--- config.mk ---
export PLATFORM = ihp-sg13g2
export DESIGN_NAME = button_cmd_encoder
export DESIGN_NICKNAME = d
export VERILOG_FILES = /design/src/rtl/btn_pkg.sv /design/src/rtl/btn_debounce.sv /design/src/rtl/button_cmd_encoder.sv
export SDC_FILE = /design/constraint.sdc
export NUM_CORES = 1
export LEC_CHECK = 0
export BUFFER_PORTS_ARGS = -buffer_cell sg13g2_buf_2
export CAP_MARGIN = 20
export CORE_MARGIN = 22
export CORE_UTILIZATION = 55
export CTS_CLUSTER_DIAMETER = 150
export DETAILED_ROUTE_END_ITERATION = 10
export GPL_ROUTABILITY_DRIVEN = 1
export PLACE_DENSITY = 0.81
export SLEW_MARGIN = 10
export SYNTH_ARGS = -nofsm -noshare
export SYNTH_HDL_FRONTEND = slang
export SYNTH_SLANG_ARGS = --single-unit
--- constraint.sdc ---
create_clock -name clk -period 1.05 [get_ports clk]
set_input_delay 0.105 -clock clk [delete_from_list [all_inputs] [get_ports clk]]
set_output_delay 0.105 -clock clk [all_outputs]
set_load 0.02 [all_outputs]
--- src/rtl/btn_pkg.sv ---
// Shared command encoding between the button encoder and the LED pattern block.
package btn_pkg;

    localparam int unsigned N_BTN_DEF = 4;

    localparam logic [3:0] CMD_NONE = 4'b0000;
    localparam logic [3:0] CMD_B0   = 4'b0001;
    localparam logic [3:0] CMD_B1   = 4'b0010;
    localparam logic [3:0] CMD_B2   = 4'b0100;
    localparam logic [3:0] CMD_B3   = 4'b1000;

endpackage

--- src/rtl/btn_debounce.sv ---
// Single-bit button conditioner: 2-flop synchronizer, debounce counter, stable level.
// Ports:
//   clk       system clock, rising edge
//   rst       synchronous active-high reset
//   i_raw     asynchronous raw button level
//   o_stable  debounced level, changes only after DB_CNT consecutive disagreeing cycles
module btn_debounce #(
    parameter int unsigned DB_CNT = 1000000
) (
    input  logic clk,
    input  logic rst,
    input  logic i_raw,
    output logic o_stable
);

    localparam int unsigned CNT_W = $clog2(DB_CNT + 1);

    logic             r_sync1;
    logic             r_sync2;
    logic             r_stable;
    logic [CNT_W-1:0] r_cnt;

    // Any cycle of agreement restarts the count; the counter stops at DB_CNT-1.
    always_ff @(posedge clk) begin
        if (rst) begin
            r_sync1  <= 1'b0;
            r_sync2  <= 1'b0;
            r_stable <= 1'b0;
            r_cnt    <= '0;
        end else begin
            r_sync1 <= i_raw;
            r_sync2 <= r_sync1;
            if (r_sync2 == r_stable) begin
                r_cnt <= '0;
            end else if (r_cnt == CNT_W'(DB_CNT - 1)) begin
                r_stable <= r_sync2;
                r_cnt    <= '0;
            end else begin
                r_cnt <= r_cnt + CNT_W'(1);
            end
        end
    end

    assign o_stable = r_stable;

endmodule

--- src/rtl/button_cmd_encoder.sv ---
// Turns raw bouncing push-buttons into a held one-hot command vector.
// Build option: define BTN_TOGGLE_OFF_EN so re-pressing the active button clears the command.
// Ports:
//   clk         system clock, rising edge
//   rst         synchronous active-high reset
//   btn_raw     asynchronous raw button levels, 1 = pressed
//   but         held command, one-hot or all-zero
//   but_pulse   one-cycle one-hot strobe of the accepted press
//   btn_stable  debounced button levels
module button_cmd_encoder
    import btn_pkg::*;
#(
    parameter int unsigned N_BTN  = N_BTN_DEF,
    parameter int unsigned DB_CNT = 1000000
) (
    input  logic             clk,
    input  logic             rst,
    input  logic [N_BTN-1:0] btn_raw,
    output logic [N_BTN-1:0] but,
    output logic [N_BTN-1:0] but_pulse,
    output logic [N_BTN-1:0] btn_stable
);

    logic [N_BTN-1:0] w_stable;
    logic [N_BTN-1:0] w_rise;
    logic [N_BTN-1:0] w_winner;
    logic [N_BTN-1:0] r_stable_q;
    logic [N_BTN-1:0] r_but;
    logic [N_BTN-1:0] r_pulse;

    // One conditioner per button.
    for (genvar g = 0; g < N_BTN; g++) begin : g_btn
        btn_debounce #(
            .DB_CNT (DB_CNT)
        ) u_db (
            .clk      (clk),
            .rst      (rst),
            .i_raw    (btn_raw[g]),
            .o_stable (w_stable[g])
        );
    end

    // Presses only; releases are ignored.
    assign w_rise = w_stable & ~r_stable_q;

    // Isolate the lowest set bit: bit 0 wins, other simultaneous rises are dropped.
    assign w_winner = w_rise & (~w_rise + N_BTN'(1));

    // Edge history and command register.
    always_ff @(posedge clk) begin
        if (rst) begin
            r_stable_q <= '0;
            r_but      <= '0;
            r_pulse    <= '0;
        end else begin
            r_stable_q <= w_stable;
            r_pulse    <= w_winner;
            if (w_winner != '0) begin
`ifdef BTN_TOGGLE_OFF_EN
                r_but <= (w_winner == r_but) ? '0 : w_winner;
`else
                r_but <= w_winner;
`endif
            end
        end
    end

    assign but        = r_but;
    assign but_pulse  = r_pulse;
    assign btn_stable = w_stable;

endmodule

--- ihp-sg13g2_excerpts/config.mk ---
# Excerpt of ihp-sg13g2/config.mk
# The design's config.mk overrides what is set with ?=.
export DONT_USE_CELLS += \
sg13g2_lgcp_1 \
sg13g2_sighold \
sg13g2_slgcp_1 \
sg13g2_dfrbp_2
export CORE_MARGIN ?= 17.5
export PLACE_DENSITY ?= 0.65
export MIN_ROUTING_LAYER    ?= Metal2
export MAX_ROUTING_LAYER    ?= Metal5
--- ihp-sg13g2_excerpts/tech.lef ---
# Excerpt of ihp-sg13g2/lef/sg13g2_tech.lef
LAYER Metal1
  TYPE ROUTING ;
  DIRECTION HORIZONTAL ;
  PITCH 0.42 ;
  WIDTH 0.16 ;
END Metal1
LAYER Metal2
  TYPE ROUTING ;
  DIRECTION VERTICAL ;
  PITCH 0.48 ;
  WIDTH 0.20 ;
END Metal2
LAYER Metal3
  TYPE ROUTING ;
  DIRECTION HORIZONTAL ;
  PITCH 0.42 ;
  WIDTH 0.20 ;
END Metal3
LAYER Metal4
  TYPE ROUTING ;
  DIRECTION VERTICAL ;
  PITCH 0.48 ;
  WIDTH 0.20 ;
END Metal4
LAYER Metal5
  TYPE ROUTING ;
  DIRECTION HORIZONTAL ;
  PITCH 0.42 ;
  WIDTH 0.20 ;
END Metal5
# Excerpt of ihp-sg13g2/lef/sg13g2_stdcell.lef
SITE CoreSite
  CLASS CORE ;
  SIZE 0.48 BY 3.78 ;
END CoreSite
--- ihp-sg13g2_excerpts/setRC.tcl ---
# Excerpt of ihp-sg13g2/setRC.tcl
# Resistance in kohm and capacitance in pF, per um of wire. Final timing uses extracted values instead.
set_layer_rc -layer Metal2 -resistance 2.53519E-03 -capacitance 1.69121E-04
set_layer_rc -layer Metal3 -resistance 1.54329E-03 -capacitance 1.82832E-04
set_layer_rc -layer Metal4 -resistance 6.31424E-04 -capacitance 1.66454E-04
set_layer_rc -layer Metal5 -resistance 6.84051E-04 -capacitance 8.57431E-05
set_wire_rc -signal -resistance 2.07259E-03 -capacitance 1.73072E-04
set_wire_rc -clock -resistance 2.48603E-03 -capacitance 1.44812E-04
--- ihp-sg13g2_excerpts/cells.lib ---
/* Parts of the Liberty data used for synthesis and timing (excerpt, values as in the source).
   Cells: for some kinds of gate, the type with the most total area after synthesis of run 1. Some
   cells of the worst setup path after synthesis of run 1 are included. Delay tables are given for
   some arcs of that path, cut to the rows and columns near its slews and loads. Everything else is
   left out. */
/* ihp-sg13g2/lib/sg13g2_stdcell_typ_1p20V_25C.lib */
library (sg13g2_stdcell_typ_1p20V_25C) {
  delay_model : table_lookup;
  capacitive_load_unit (1,pf);
  leakage_power_unit : "1pW";
  time_unit : "1ns";
  voltage_unit : "1V";
  nom_temperature : 25;
  nom_voltage : 1.2;
  operating_conditions (sg13g2_stdcell_typ_1p20V_25C) {
    process : 1;
    temperature : 25;
    voltage : 1.2;
  }
  lu_table_template (TIMING_DELAY_7x7ds1) {
    variable_1 : input_net_transition;
    variable_2 : total_output_net_capacitance;
  }
  cell (sg13g2_a21oi_2) {
    area : 14.5152;
    pin (Y) {
      direction : "output";
      function : "!((A1*A2)+B1)";
      timing () {
        related_pin : "A2";
        timing_sense : negative_unate;
        timing_type : combinational;
        cell_rise (TIMING_DELAY_7x7ds1) {
          index_1 ("0.0186, 0.0966");
          index_2 ("0.001, 0.0468");
          values ( \
            "0.0509954, 0.185723", \
            "0.0785486, 0.218856" \
          );
        }
      }
    }
    pin (A1) {
      direction : "input";
      capacitance : 0.00581304;
    }
    pin (A2) {
      direction : "input";
      capacitance : 0.00608028;
    }
    pin (B1) {
      direction : "input";
      capacitance : 0.00564011;
    }
  }
  cell (sg13g2_and4_1) {
    area : 14.5152;
    cell_leakage_power : 151.909;
    pin (X) {
      direction : "output";
      function : "(A*B*C*D)";
    }
    pin (A) {
      direction : "input";
      capacitance : 0.00236977;
    }
    pin (B) {
      direction : "input";
      capacitance : 0.00249579;
    }
    pin (C) {
      direction : "input";
      capacitance : 0.00249119;
    }
    pin (D) {
      direction : "input";
      capacitance : 0.00249915;
    }
  }
  cell (sg13g2_dfrbpq_1) {
    area : 48.9888;
    cell_leakage_power : 510.516;
    pin (Q) {
      direction : "output";
      function : "IQ";
      timing () {
        related_pin : "CLK";
        timing_sense : non_unate;
        timing_type : rising_edge;
        cell_rise (TIMING_DELAY_7x7ds1) {
          index_1 ("0.0186, 0.0966, 0.174");
          index_2 ("0.001, 0.0234");
          values ( \
            "0.156312, 0.221556", \
            "0.193883, 0.259702", \
            "0.219552, 0.28525" \
          );
        }
      }
    }
    pin (CLK) {
      direction : "input";
      capacitance : 0.00276968;
    }
    pin (D) {
      direction : "input";
      capacitance : 0.00141962;
    }
    pin (RESET_B) {
      direction : "input";
      capacitance : 0.00508666;
    }
    ff (IQ,IQN) {
      clear : "RESET_B'";
      clocked_on : "CLK";
      next_state : "D";
    }
  }
  cell (sg13g2_nand3_1) {
    area : 9.072;
    cell_leakage_power : 87.1848;
    pin (Y) {
      direction : "output";
      function : "!(A*B*C)";
      timing () {
        related_pin : "B";
        timing_sense : negative_unate;
        timing_type : combinational;
        cell_fall (TIMING_DELAY_7x7ds1) {
          index_1 ("0.174, 0.3294, 0.6408");
          index_2 ("0.001, 0.0234");
          values ( \
            "0.0964369, 0.254611", \
            "0.119542, 0.308527", \
            "0.151558, 0.395689" \
          );
        }
      }
    }
    pin (A) {
      direction : "input";
      capacitance : 0.00287977;
    }
    pin (B) {
      direction : "input";
      capacitance : 0.00300949;
    }
    pin (C) {
      direction : "input";
      capacitance : 0.00297917;
    }
  }
  cell (sg13g2_nor2_1) {
    area : 7.2576;
    cell_leakage_power : 82.9235;
    pin (Y) {
      direction : "output";
      function : "!(A+B)";
    }
    pin (A) {
      direction : "input";
      capacitance : 0.00304068;
    }
    pin (B) {
      direction : "input";
      capacitance : 0.00291906;
    }
  }
  cell (sg13g2_nor3_2) {
    area : 16.3296;
    pin (Y) {
      direction : "output";
      function : "!(A+B+C)";
      timing () {
        related_pin : "B";
        timing_sense : negative_unate;
        timing_type : combinational;
        cell_rise (TIMING_DELAY_7x7ds1) {
          index_1 ("0.0186, 0.0966");
          index_2 ("0.001, 0.0468");
          values ( \
            "0.0646975, 0.269395", \
            "0.0892436, 0.298488" \
          );
        }
      }
    }
    pin (A) {
      direction : "input";
      capacitance : 0.00575969;
    }
    pin (B) {
      direction : "input";
      capacitance : 0.0057518;
    }
    pin (C) {
      direction : "input";
      capacitance : 0.00557185;
    }
  }
  cell (sg13g2_or3_1) {
    area : 12.7008;
    pin (X) {
      direction : "output";
      function : "(A+B+C)";
      timing () {
        related_pin : "C";
        timing_sense : positive_unate;
        timing_type : combinational;
        cell_fall (TIMING_DELAY_7x7ds1) {
          index_1 ("0.0186, 0.0966");
          index_2 ("0.001, 0.0234");
          values ( \
            "0.11264, 0.18736", \
            "0.141305, 0.216676" \
          );
        }
      }
    }
    pin (A) {
      direction : "input";
      capacitance : 0.00259423;
    }
    pin (B) {
      direction : "input";
      capacitance : 0.00252763;
    }
    pin (C) {
      direction : "input";
      capacitance : 0.00240308;
    }
  }
  cell (sg13g2_xnor2_1) {
    area : 14.5152;
    cell_leakage_power : 194.767;
    pin (Y) {
      direction : "output";
      function : "!(A^B)";
    }
    pin (A) {
      direction : "input";
      capacitance : 0.00562179;
    }
    pin (B) {
      direction : "input";
      capacitance : 0.00508831;
    }
  }
}
# Cells and area after synthesis of run 1, for the excerpt's cell types
[synth_cells_by_type] cell="dfrbpq_1" count=104 area_um2=5094.8
[synth_cells_by_type] cell="nor2_1" count=84 area_um2=609.6
[synth_cells_by_type] cell="xnor2_1" count=41 area_um2=595.1
[synth_cells_by_type] cell="nand3_1" count=28 area_um2=254.0
[synth_cells_by_type] cell="and4_1" count=8 area_um2=116.1
[synth_cells_by_type] cell="nor3_2" count=3 area_um2=49.0
[synth_cells_by_type] cell="or3_1" count=3 area_um2=38.1
[synth_cells_by_type] cell="a21oi_2" count=2 area_um2=29.0
[synth_cells_by_type] cell="other types (21)" count=202 area_um2=2093.8
[synth_cells_by_type] cell="total" count=475 area_um2=8879.7

# Worst setup path after synthesis of run 1, arc by arc
# Ideal clock, no wire load.
[synth_launch] kind="reg-to-reg" launch_clk_at_ns=0.0000
[synth_path_arcs] cell="dfrbpq_1" arc="CLK to Q" edge_in_out="rise to rise" in_slew_ns=0.0000 load_cap_pF=0.0144 arc_delay_ns=0.1864
[synth_path_arcs] cell="nand4_1" arc="B to Y" edge_in_out="rise to fall" in_slew_ns=0.0687 load_cap_pF=0.0036 arc_delay_ns=0.1085
[synth_path_arcs] cell="buf_4" arc="A to X" edge_in_out="fall to fall" in_slew_ns=0.0857 load_cap_pF=0.0221 arc_delay_ns=0.1095
[synth_path_arcs] cell="nor3_2" arc="B to Y" edge_in_out="fall to rise" in_slew_ns=0.0338 load_cap_pF=0.0290 arc_delay_ns=0.1951
[synth_path_arcs] cell="nand3_1" arc="B to Y" edge_in_out="rise to fall" in_slew_ns=0.2220 load_cap_pF=0.0036 arc_delay_ns=0.1226
[synth_path_arcs] cell="buf_4" arc="A to X" edge_in_out="fall to fall" in_slew_ns=0.0797 load_cap_pF=0.0160 arc_delay_ns=0.1022
[synth_path_arcs] cell="or3_1" arc="C to X" edge_in_out="fall to fall" in_slew_ns=0.0293 load_cap_pF=0.0060 arc_delay_ns=0.1332
[synth_path_arcs] cell="a21oi_2" arc="A2 to Y" edge_in_out="fall to rise" in_slew_ns=0.0435 load_cap_pF=0.0014 arc_delay_ns=0.0610
[synth_path_end] arrival_time_ns=1.0185 required_ns=0.9288 setup_slack_ns=-0.0897

==> flow_summary.json, run 1 <==
{
  "status": "finished with violations",
  "failed_checks": "fanout limit, setup timing",
  "maxSlewHeadroom_pct": 89.1,
  "fp.dieH_um": 171,
  "switching_share_pct": 13.7,
  "crit_fanout": 5,
  "synth_cells": 475,
  "pwr-share-seq_pct": 69.8,
  "synth-seq-cells": 104,
  "period_share_pct": 114,
  "grt_pass1_wl_um": 22400,
  "clock_path_buffers": 2,
  "synth_top_area_share_pct": 57.4,
  "ios": 18,
  "worstSetupEndpointType": "flip-flop",
  "yosysUniqueCellTypes": 29,
  "seq_area_sq_mm": 0.00511,
  "portBuffers": 17,
  "reg2reg_slack_ns": -0.14,
  "fillers": 667,
  "synth_area_leader_cell": "dfrbpq_1",
  "slowest_stage": "dfrbpq_1",
  "clk_latency_ns": 0.34,
  "metal4_usage_pct": 0,
  "drt_pass1_iterations": 4,
  "required_ns": 1.27,
  "die_w_um": 171,
  "drive_gt1_share_pct": 20.3,
  "place_area_sq_mm": 0.0103,
  "layout_min_cycle_time_ns": 1.19,
  "avgSynthCellArea_sq_um": 18.7,
  "drcViolationCount": 0,
  "use_metal2_pct": 18.9,
  "start_util_pct": 56.2,
  "clkPwrFrac_pct": 28.5,
  "stdcell_area_sq_mm": 0.0116,
  "final_net_count": 735,
  "power_density_mw_per_mm2": 666,
  "ff2ff_path_depth": 6,
  "n_antenna_cell": 0,
  "hold_class": "flip-flop to flip-flop",
  "clock_skew_ns": 0.00592,
  "muxShareOfSynthArea_pct": 0.613,
  "r2r_start": "g_btn[1].u_db.r_cnt[6]",
  "crit_end": "g_btn[1].u_db.r_cnt[19]",
  "drtIter0Drc": 196,
  "synth_area_leaders": "dfrbpq_1 57%, nor2_1 6.9%, xnor2_1 6.7%",
  "intPower_mw": 6.65,
  "drv_fanout": 1,
  "detailedPlace.worstSlack_ns": -0.0841,
  "grt_max_degree": 17,
  "final_cell_mix": "106 x buf_1, 104 x tiehi, 94 x dfrbpq_1",
  "place_congestion": 0.492,
  "grt.metal3_usage_pct": 8.72,
  "dpl.hpwl_um": 9510,
  "cpPeakStageDelay_ns": 0.21,
  "layout_commonest_cell": "buf_1",
  "wirelength_um": 13900,
  "routed-via-count": 3736,
  "path_class": "flip-flop to flip-flop",
  "maxCapViolations": 0,
  "max_freq_mhz": 837,
  "cp-start-kind": "flip-flop",
  "top_usage_layer": "Metal2",
  "synth_compound_area_share_pct": 1.27,
  "fin_ws_ns": -0.145,
  "synth_simple_gate_area_share_pct": 23.7,
  "ant_nets": 0,
  "tightest_slew_ns": 0.273,
  "path_cells": "nand4_1 > nor3_2 > nand3_1 > buf_2 > or3_1 > a21oi_2",
  "critical_path_arrival_ns": 1.42,
  "routedWlPerCell_um": 18.8,
  "fp.coreArea_sq_mm": 0.0158,
  "ys_seq_area_share_pct": 57.4,
  "place_inst": 670,
  "yosysWarnings": 1,
  "comb_power_share_pct": 1.8,
  "hold_viol_final": 0,
  "setup_viol": 55,
  "nWellTaps": 0,
  "root_buffer": "buf_4",
  "row_count": 33,
  "reg2reg_to": "g_btn[1].u_db.r_cnt[19]",
  "p_leak_nw": 335,
  "post-route-util_pct": 73.2,
  "instances_no_fill": 740,
  "rsz0062_at_grt": "true",
  "clk_pin_slew_ns": 0.04,
  "area_delta_synth_final_pct": 30.3,
  "cts_made_buffers": 17,
  "vias_per_cell": 5.05,
  "cts_sinks": 104,
  "cts_tree": "done",
  "multi_input_area_sq_mm": 0.00367,
  "dieArea_sq_mm": 0.0293,
  "htreeDepth": 4,
  "grt_pass1_vias": 3785,
  "synth_comb_area_leader": "simple AND/OR/NAND/NOR gates",
  "antenna_found_initial": 0,
  "cp-startpoint": "g_btn[1].u_db.r_cnt[6]",
  "synth-xor-area-share_pct": 12.6,
  "netSwitchingPower_mw": 1.06,
  "grt_overflow": 0,
  "ir_worst_vdd_v": 0.0104,
  "synth_area_sq_mm": 0.00888,
  "grtUsageTotal_pct": 6.59,
  "tns_ns": -1.73,
  "drv_slew": 0
}
[power by group through the flow]
stage          logic (mW)  registers [mW]  clock network, mW
2_1_floorplan      0.0903            5.44                  0
3_3_place_gp       0.0996            5.44                  0
3_5_place_dp        0.102            5.44                  0
4_1_cts             0.115            5.37               2.25
5_1_grt             0.154            5.37               2.38
6_report            0.137            5.38               2.19
[stage by stage]
| step | power, mW | hold slack, ns |
|---|---|---|
| after global placement | 5.53 | 0.248 |
| after floorplan | 5.53 | 0.195 |
| after global routing | 7.90 | 0.269 |
| final | 7.71 | 0.262 |
| after CTS | 7.74 | 0.258 |
| after detailed placement | 5.54 | 0.248 |
[critical path: cells and delay by family, from the launching register on]
kind	cells	cell delay, ns
AOI/OAI and AO/OA	1	0.07
buffers and inverters	1	0.14
DFF	1	0.21
and+or+nand+nor	4	0.65
[routing by layer]
layer	wire [um]	part of all wire, %	vias to the layer above
Metal1	-	-	2054
Metal2	8470	61	1587
Metal3	4960	36	95
Metal4	500	3.6	0
Metal5	0	0	-
[final cells by class]
cell class	instances	area share (%)
multi-input cells	327	31.7
clock inverters	8	0.376
flip-flops and latches	104	44.2
repair buffers	159	12.7
inverters	16	0.752
clock buffers	22	3.70
tie cells	104	6.52
[Yosys cell counts]
cell and n:
tiehi 1, and2_1 10, a21o_1 3, or2_1 2, nand4_1 13, a21oi_1 2, inv_1 16, and4_1 8
a21oi_2 2, buf_1 13, nor3_2 3, buf_4 7, xnor2_1 41, or3_1 3, buf_2 4, nor2b_1 25
nand2_1 28, o21ai_1 3, or4_1 1, nor4_1 14, nor2_1 84, dfrbpq_1 104, and3_1 7, nand3_1 28
nor3_1 6, buf_8 3, nand2b_1 5, mux2_1 3, xor2_1 36
[what timing repair did]
item,in CTS,in global routing
hold buffers,5,0
cloned,0,0
endpoints found under the hold margin,9,0
gates resized for setup,29,64
setup endpoints to repair,64,82
setup buffers,25,15
pin swaps,44,64
[kinds of logic after synthesis]
logic type / after synthesis
other: 1
xor gates and xnor gates: 77
and+or+nand+nor: 237
muxes: 3
AOI/OAI and AO/OA: 10
DFF: 104
buffers and inverters: 43
[registers in the layout, indices dropped and copies added, names as in the netlist]
name / cells
g_btn.u_db.r_sync2: 4
g_btn.u_db.r_cnt: 80
r_stable_q: 4
g_btn.u_db.o_stable: 4
but_pulse: 4
g_btn.u_db.r_sync1: 4
but: 4
[worst min-delay path by stage]
| stage | startpoint | to | slack (ns) | cells past startpoint |
|---|---|---|---|---|
| final | g_btn[1].u_db.r_sync1 | g_btn[1].u_db.r_sync2 | 0.26 | 1 |
| after global routing | btn_raw[1] | g_btn[1].u_db.r_sync1 | 0.27 | 3 |
| after CTS | g_btn[2].u_db.r_sync1 | g_btn[2].u_db.r_sync2 | 0.26 | 1 |
| after detailed placement | g_btn[3].u_db.r_sync1 | g_btn[3].u_db.r_sync2 | 0.25 | 1 |
| after global placement | g_btn[2].u_db.r_sync1 | g_btn[2].u_db.r_sync2 | 0.25 | 1 |
| after floorplan | btn_raw[0] | g_btn[0].u_db.r_sync1 | 0.20 | 1 |
Note: power is estimated with default switching activity, not from simulation.
==> run 2, diff against run 1 <==
Settings changed: CORE_UTILIZATION 55 to 32, HOLD_SLACK_MARGIN set to 0.08, PLACE_DENSITY 0.81 to unset.
==> run 2 against run 1 <==
The flow still finishes with violations (fanout limit, setup timing). Clock power up 62%. Worst setup slack gained 0.072 ns. Clock-buffer cell count is 2 higher. Non-clock buffer count is 8 higher. Global-route usage fell by 2.4 points. Combinational power increased by 8%. Cell count up 1.4%.
==> flow_summary.json, run 2 (synthesis results as in run 1) <==
{
  "required_ns": 1.23,
  "cts_sinks": 104,
  "slowest_stage": "dfrbpq_1",
  "largest_register_ffs": 80,
  "routedWlPerCell_um": 18.0,
  "drtIter0Drc": 118,
  "final_net_count": 743,
  "dieArea_sq_mm": 0.0443,
  "hold_viol_final": 0,
  "maxCapViolations": 0,
  "grt_pass1_vias": 3857,
  "critical_path_arrival_ns": 1.30,
  "fp.coreArea_sq_mm": 0.0270,
  "root_buffer": "buf_8",
  "clk_latency_ns": 0.30,
  "grt_max_degree": 17,
  "nWellTaps": 0,
  "wirelength_um": 13500,
  "top_register": "g_btn.u_db.r_cnt",
  "row_count": 43,
  "die_w_um": 211,
  "final_cell_mix": "107 x buf_1, 104 x tiehi, 92 x dfrbpq_1",
  "clk_pin_slew_ns": 0.03,
  "max_freq_mhz": 891,
  "status": "finished with violations",
  "drt_pass1_iterations": 4,
  "ant_nets": 0,
  "failed_checks": "fanout limit, setup timing",
  "clock_skew_ns": 0.00876,
  "grtUsageTotal_pct": 4.18,
  "p_leak_nw": 997,
  "vias_per_cell": 4.91,
  "grt_overflow": 0,
  "setup_viol": 55,
  "antenna_found_initial": 0,
  "start_util_pct": 32.9,
  "layout_commonest_cell": "buf_1",
  "portBuffers": 17,
  "path_class": "flip-flop to flip-flop",
  "area_delta_synth_final_pct": 37.5,
  "maxSlewHeadroom_pct": 89.9,
  "htreeDepth": 4,
  "drv_fanout": 1,
  "grt_pass1_wl_um": 22000,
  "drv_slew": 0,
  "cts_tree": "done",
  "fp.dieH_um": 211,
  "clock_path_buffers": 2,
  "hold_class": "flip-flop to flip-flop",
  "drive_gt1_share_pct": 24.3,
  "cts_made_buffers": 17,
  "worstSetupEndpointType": "flip-flop",
  "crit_fanout": 4,
  "path_cells": "nand4_1 > buf_2 > nor3_2 > nand4_1 > buf_1 > nand2_2 > buf_2 > nor2_2",
  "routed-via-count": 3684,
  "power_density_mw_per_mm2": 744,
  "period_share_pct": 107,
  "place_inst": 674,
  "ios": 18,
  "cp-start-kind": "flip-flop",
  "drcViolationCount": 0,
  "ir_worst_vdd_v": 0.0153,
  "dpl.hpwl_um": 9550,
  "cpPeakStageDelay_ns": 0.18,
  "place_congestion": 0.487,
  "rsz0062_at_grt": "true",
  "fin_ws_ns": -0.0726,
  "holdWs_ns": 0.255,
  "layout_min_cycle_time_ns": 1.12,
  "instances_no_fill": 750,
  "tightest_slew_ns": 0.254,
  "n_antenna_cell": 0
}
==> run 2: worst paths after layout <==
path / startpoint / endpoint / slack (ns) / depth (start not counted)
worst max-delay path: g_btn[1].u_db.r_cnt[3] / g_btn[1].u_db.r_cnt[4] / -0.07 / 8
worst min-delay path: g_btn[2].u_db.r_sync1 / g_btn[2].u_db.r_sync2 / 0.26 / 1
worst max register to register: g_btn[1].u_db.r_cnt[3] / g_btn[1].u_db.r_cnt[4] / -0.07 / 8
worst min register to register: g_btn[2].u_db.r_sync1 / g_btn[2].u_db.r_sync2 / 0.26 / 1
==> run 2: stage by stage <==
step                utilization (%)  cell area (sq um)  TNS [ns]  worst slack (ns)  power, mW
floorplan                         -               9740    -0.682           -0.0764       5.53
global placement               38.4              10400     -3.27           -0.0946       5.54
detailed placement             38.4              10400     -3.78            -0.116       5.54
CTS                            43.3              11700     -1.87           -0.0742       9.14
global route                   45.2              12200     -6.77            -0.158       9.33
finish                         45.2              12200     -1.55           -0.0726       9.08
==> run 2: where the power goes <==
group | internal, mW | total, mW | switching, mW
Clock | 2.38 | 3.55 | 1.17
Combinational | 0.0598 | 0.148 | 0.0885
Sequential | 5.38 | 5.39 | 0.00453
==> run 2: metal layers <==
| layer | GRT usage, % | up-vias | wire length [um] |
|---|---|---|---|
| Metal1 | - | 2068 | - |
| Metal2 | 11.3 | 1583 | 8250 |
| Metal3 | 6.00 | 33 | 5080 |
| Metal4 | 0 | 0 | 178 |
| Metal5 | 0 | - | 0 |
==> run 2: cell type report <==
| class | count | area [sq um] |
|---|---|---|
| Fill cell | 1564 | 14800 |
| Timing Repair Buffer | 167 | 1640 |
| Clock buffer | 24 | 800 |
| Multi-Input combinational cell | 327 | 3760 |
| Tie cell | 104 | 755 |
| Sequential cell | 104 | 5120 |
| Inverter | 16 | 87.1 |
| Clock inverter | 8 | 43.5 |
==> run 2: repair_timing <==
item	CTS	global route
setup buffers	24	18
gates resized for setup	51	81
hold endpoints to repair	8	0
pin swaps	37	70
setup endpoints to repair	74	82
hold buffers	6	0
==> run 2: critical path: cells and delay by family, from the launching register on <==
family	cells	cell delay [ns]
AND/OR/NAND/NOR	5	0.47
flip-flops	1	0.18
buffers and inverters	3	0.35
==> run 3, diff against run 2 <==
Settings changed: PLACE_DENSITY set to 0.61, SLEW_MARGIN 10 to 20.
==> run 3 against run 2 <==
The run still ends with fanout limit, setup timing unresolved. Routed wire length decreased by 2.0%. Global-route usage decreased by 0.050 points. Via count decreased by 3.2%. Highest routed layer unchanged.
==> flow_summary.json, run 3 (synthesis results as in run 1) <==
{
  "failed_checks": "fanout limit, setup timing",
  "final_net_count": 737,
  "row_count": 43,
  "grt_max_degree": 17,
  "worstSetupEndpointType": "flip-flop",
  "clk_pin_slew_ns": 0.03,
  "ant_nets": 0,
  "ios": 18,
  "post-route-util_pct": 45.0,
  "layout_commonest_cell": "tiehi",
  "cp-start-kind": "flip-flop",
  "wl_metal4_um": 102,
  "detailedPlace.worstSlack_ns": -0.109,
  "grt_pass1_wl_um": 21600,
  "maxCapViolations": 0,
  "power_density_mw_per_mm2": 748,
  "drt_pass1_iterations": 4,
  "maxSlewHeadroom_pct": 88.0,
  "final_cell_mix": "104 x tiehi, 103 x buf_1, 95 x dfrbpq_1",
  "setup_viol": 40,
  "holdWs_ns": 0.258,
  "place_inst": 683,
  "cts_tree": "done",
  "grtUsageTotal_pct": 4.13,
  "crit_fanout": 5,
  "grt_overflow": 0,
  "cts_sinks": 104,
  "instances_no_fill": 743,
  "path_common_cell": "buf_4",
  "clk_latency_ns": 0.30,
  "fillers": 1589,
  "drive_gt1_share_pct": 21.0,
  "layout_min_cycle_time_ns": 1.11,
  "max_freq_mhz": 898,
  "routedWlPerCell_um": 17.8,
  "period_share_pct": 106,
  "drcViolationCount": 0,
  "vias_per_cell": 4.80,
  "n_antenna_cell": 0,
  "hold_viol_final": 0,
  "slowest_stage": "dfrbpq_1",
  "drv_fanout": 1,
  "grt_pass1_vias": 3740,
  "ir_worst_vdd_v": 0.0155,
  "nWellTaps": 0,
  "critical_path_arrival_ns": 1.29,
  "clock_path_buffers": 2,
  "largest_register_ffs": 80,
  "htreeDepth": 4,
  "wl_metal2_um": 8040,
  "fp.coreArea_sq_mm": 0.0270,
  "root_buffer": "buf_8",
  "rsz0062_at_grt": "true",
  "start_util_pct": 32.9,
  "portBuffers": 17,
  "drtIter0Drc": 114,
  "cts_made_buffers": 17,
  "p_leak_nw": 998,
  "wl_metal3_um": 5100,
  "hold_class": "flip-flop to flip-flop",
  "tightest_slew_ns": 0.301,
  "fp.dieH_um": 211,
  "place_area_sq_mm": 0.0105,
  "top_register": "g_btn.u_db.r_cnt",
  "drv_slew": 0,
  "cpPeakStageDelay_ns": 0.18,
  "dpl.hpwl_um": 9430,
  "wirelength_um": 13200,
  "path_class": "flip-flop to flip-flop",
  "tns_ns": -1.13,
  "dieArea_sq_mm": 0.0443,
  "stdcell_area_sq_mm": 0.0121,
  "clock_skew_ns": 0.00527,
  "antenna_found_initial": 0,
  "routed-via-count": 3566,
  "area_delta_synth_final_pct": 36.8,
  "fin_ws_ns": -0.0637,
  "place_congestion": 0.490,
  "path_cells": "nand4_1 > buf_4 > nor3_2 > nand3_1 > buf_4 > or3_1 > a21oi_2",
  "fin_total_pwr_mw": 9.08,
  "die_w_um": 211,
  "required_ns": 1.23,
  "status": "finished with violations"
}
[run 3: critical path: cells and delay by family, from the launching register on]
family	cells	cell delay, ns
AOI/OAI and AO/OA	1	0.07
and+or+nand+nor	4	0.53
buffers and inverters	2	0.22
DFF	1	0.18
[run 3: final cells by class]
cell class / count / area (sq um) / area share (%)
timing repair buffer: 161 / 1680 / 13.9
sequential: 104 / 5110 / 42.1
tie: 104 / 755 / 6.21
inverter: 16 / 87.1 / 0.717
clock inverter: 8 / 43.5 / 0.358
clock buffer: 23 / 793 / 6.53
multi-input combinational: 327 / 3670 / 30.2
[run 3: timing repair]
item,in CTS,in global routing
hold buffers,5,0
setup endpoints to repair,76,82
hold endpoints to repair,6,0
pin swaps,51,42
gates resized for setup,53,45
setup buffers,11,15
[run 3: metal layers]
layer | track usage, % | share of wire (%) | vias to the layer above
Metal5 | 0 | 0 | -
Metal4 | 0 | 0.77 | 0
Metal3 | 6.25 | 38 | 24
Metal2 | 10.8 | 61 | 1487
Metal1 | - | - | 2055
[run 3: final timing paths]
path | startpoint | slack (ns) | cells past startpoint | to
max | g_btn[1].u_db.r_cnt[1] | -0.06 | 7 | g_btn[1].u_db.r_cnt[18]
min | g_btn[2].u_db.r_sync1 | 0.26 | 1 | g_btn[2].u_db.r_sync2
max reg2reg | g_btn[1].u_db.r_cnt[1] | -0.06 | 7 | g_btn[1].u_db.r_cnt[18]
min reg2reg | g_btn[2].u_db.r_sync1 | 0.26 | 1 | g_btn[2].u_db.r_sync2
[run 3: power by group]
part / switching [mW] / total [mW] / internal, mW
logic: 0.0867 / 0.155 / 0.0679
registers: 0.00526 / 5.39 / 5.38
clock network: 1.17 / 3.54 / 2.37
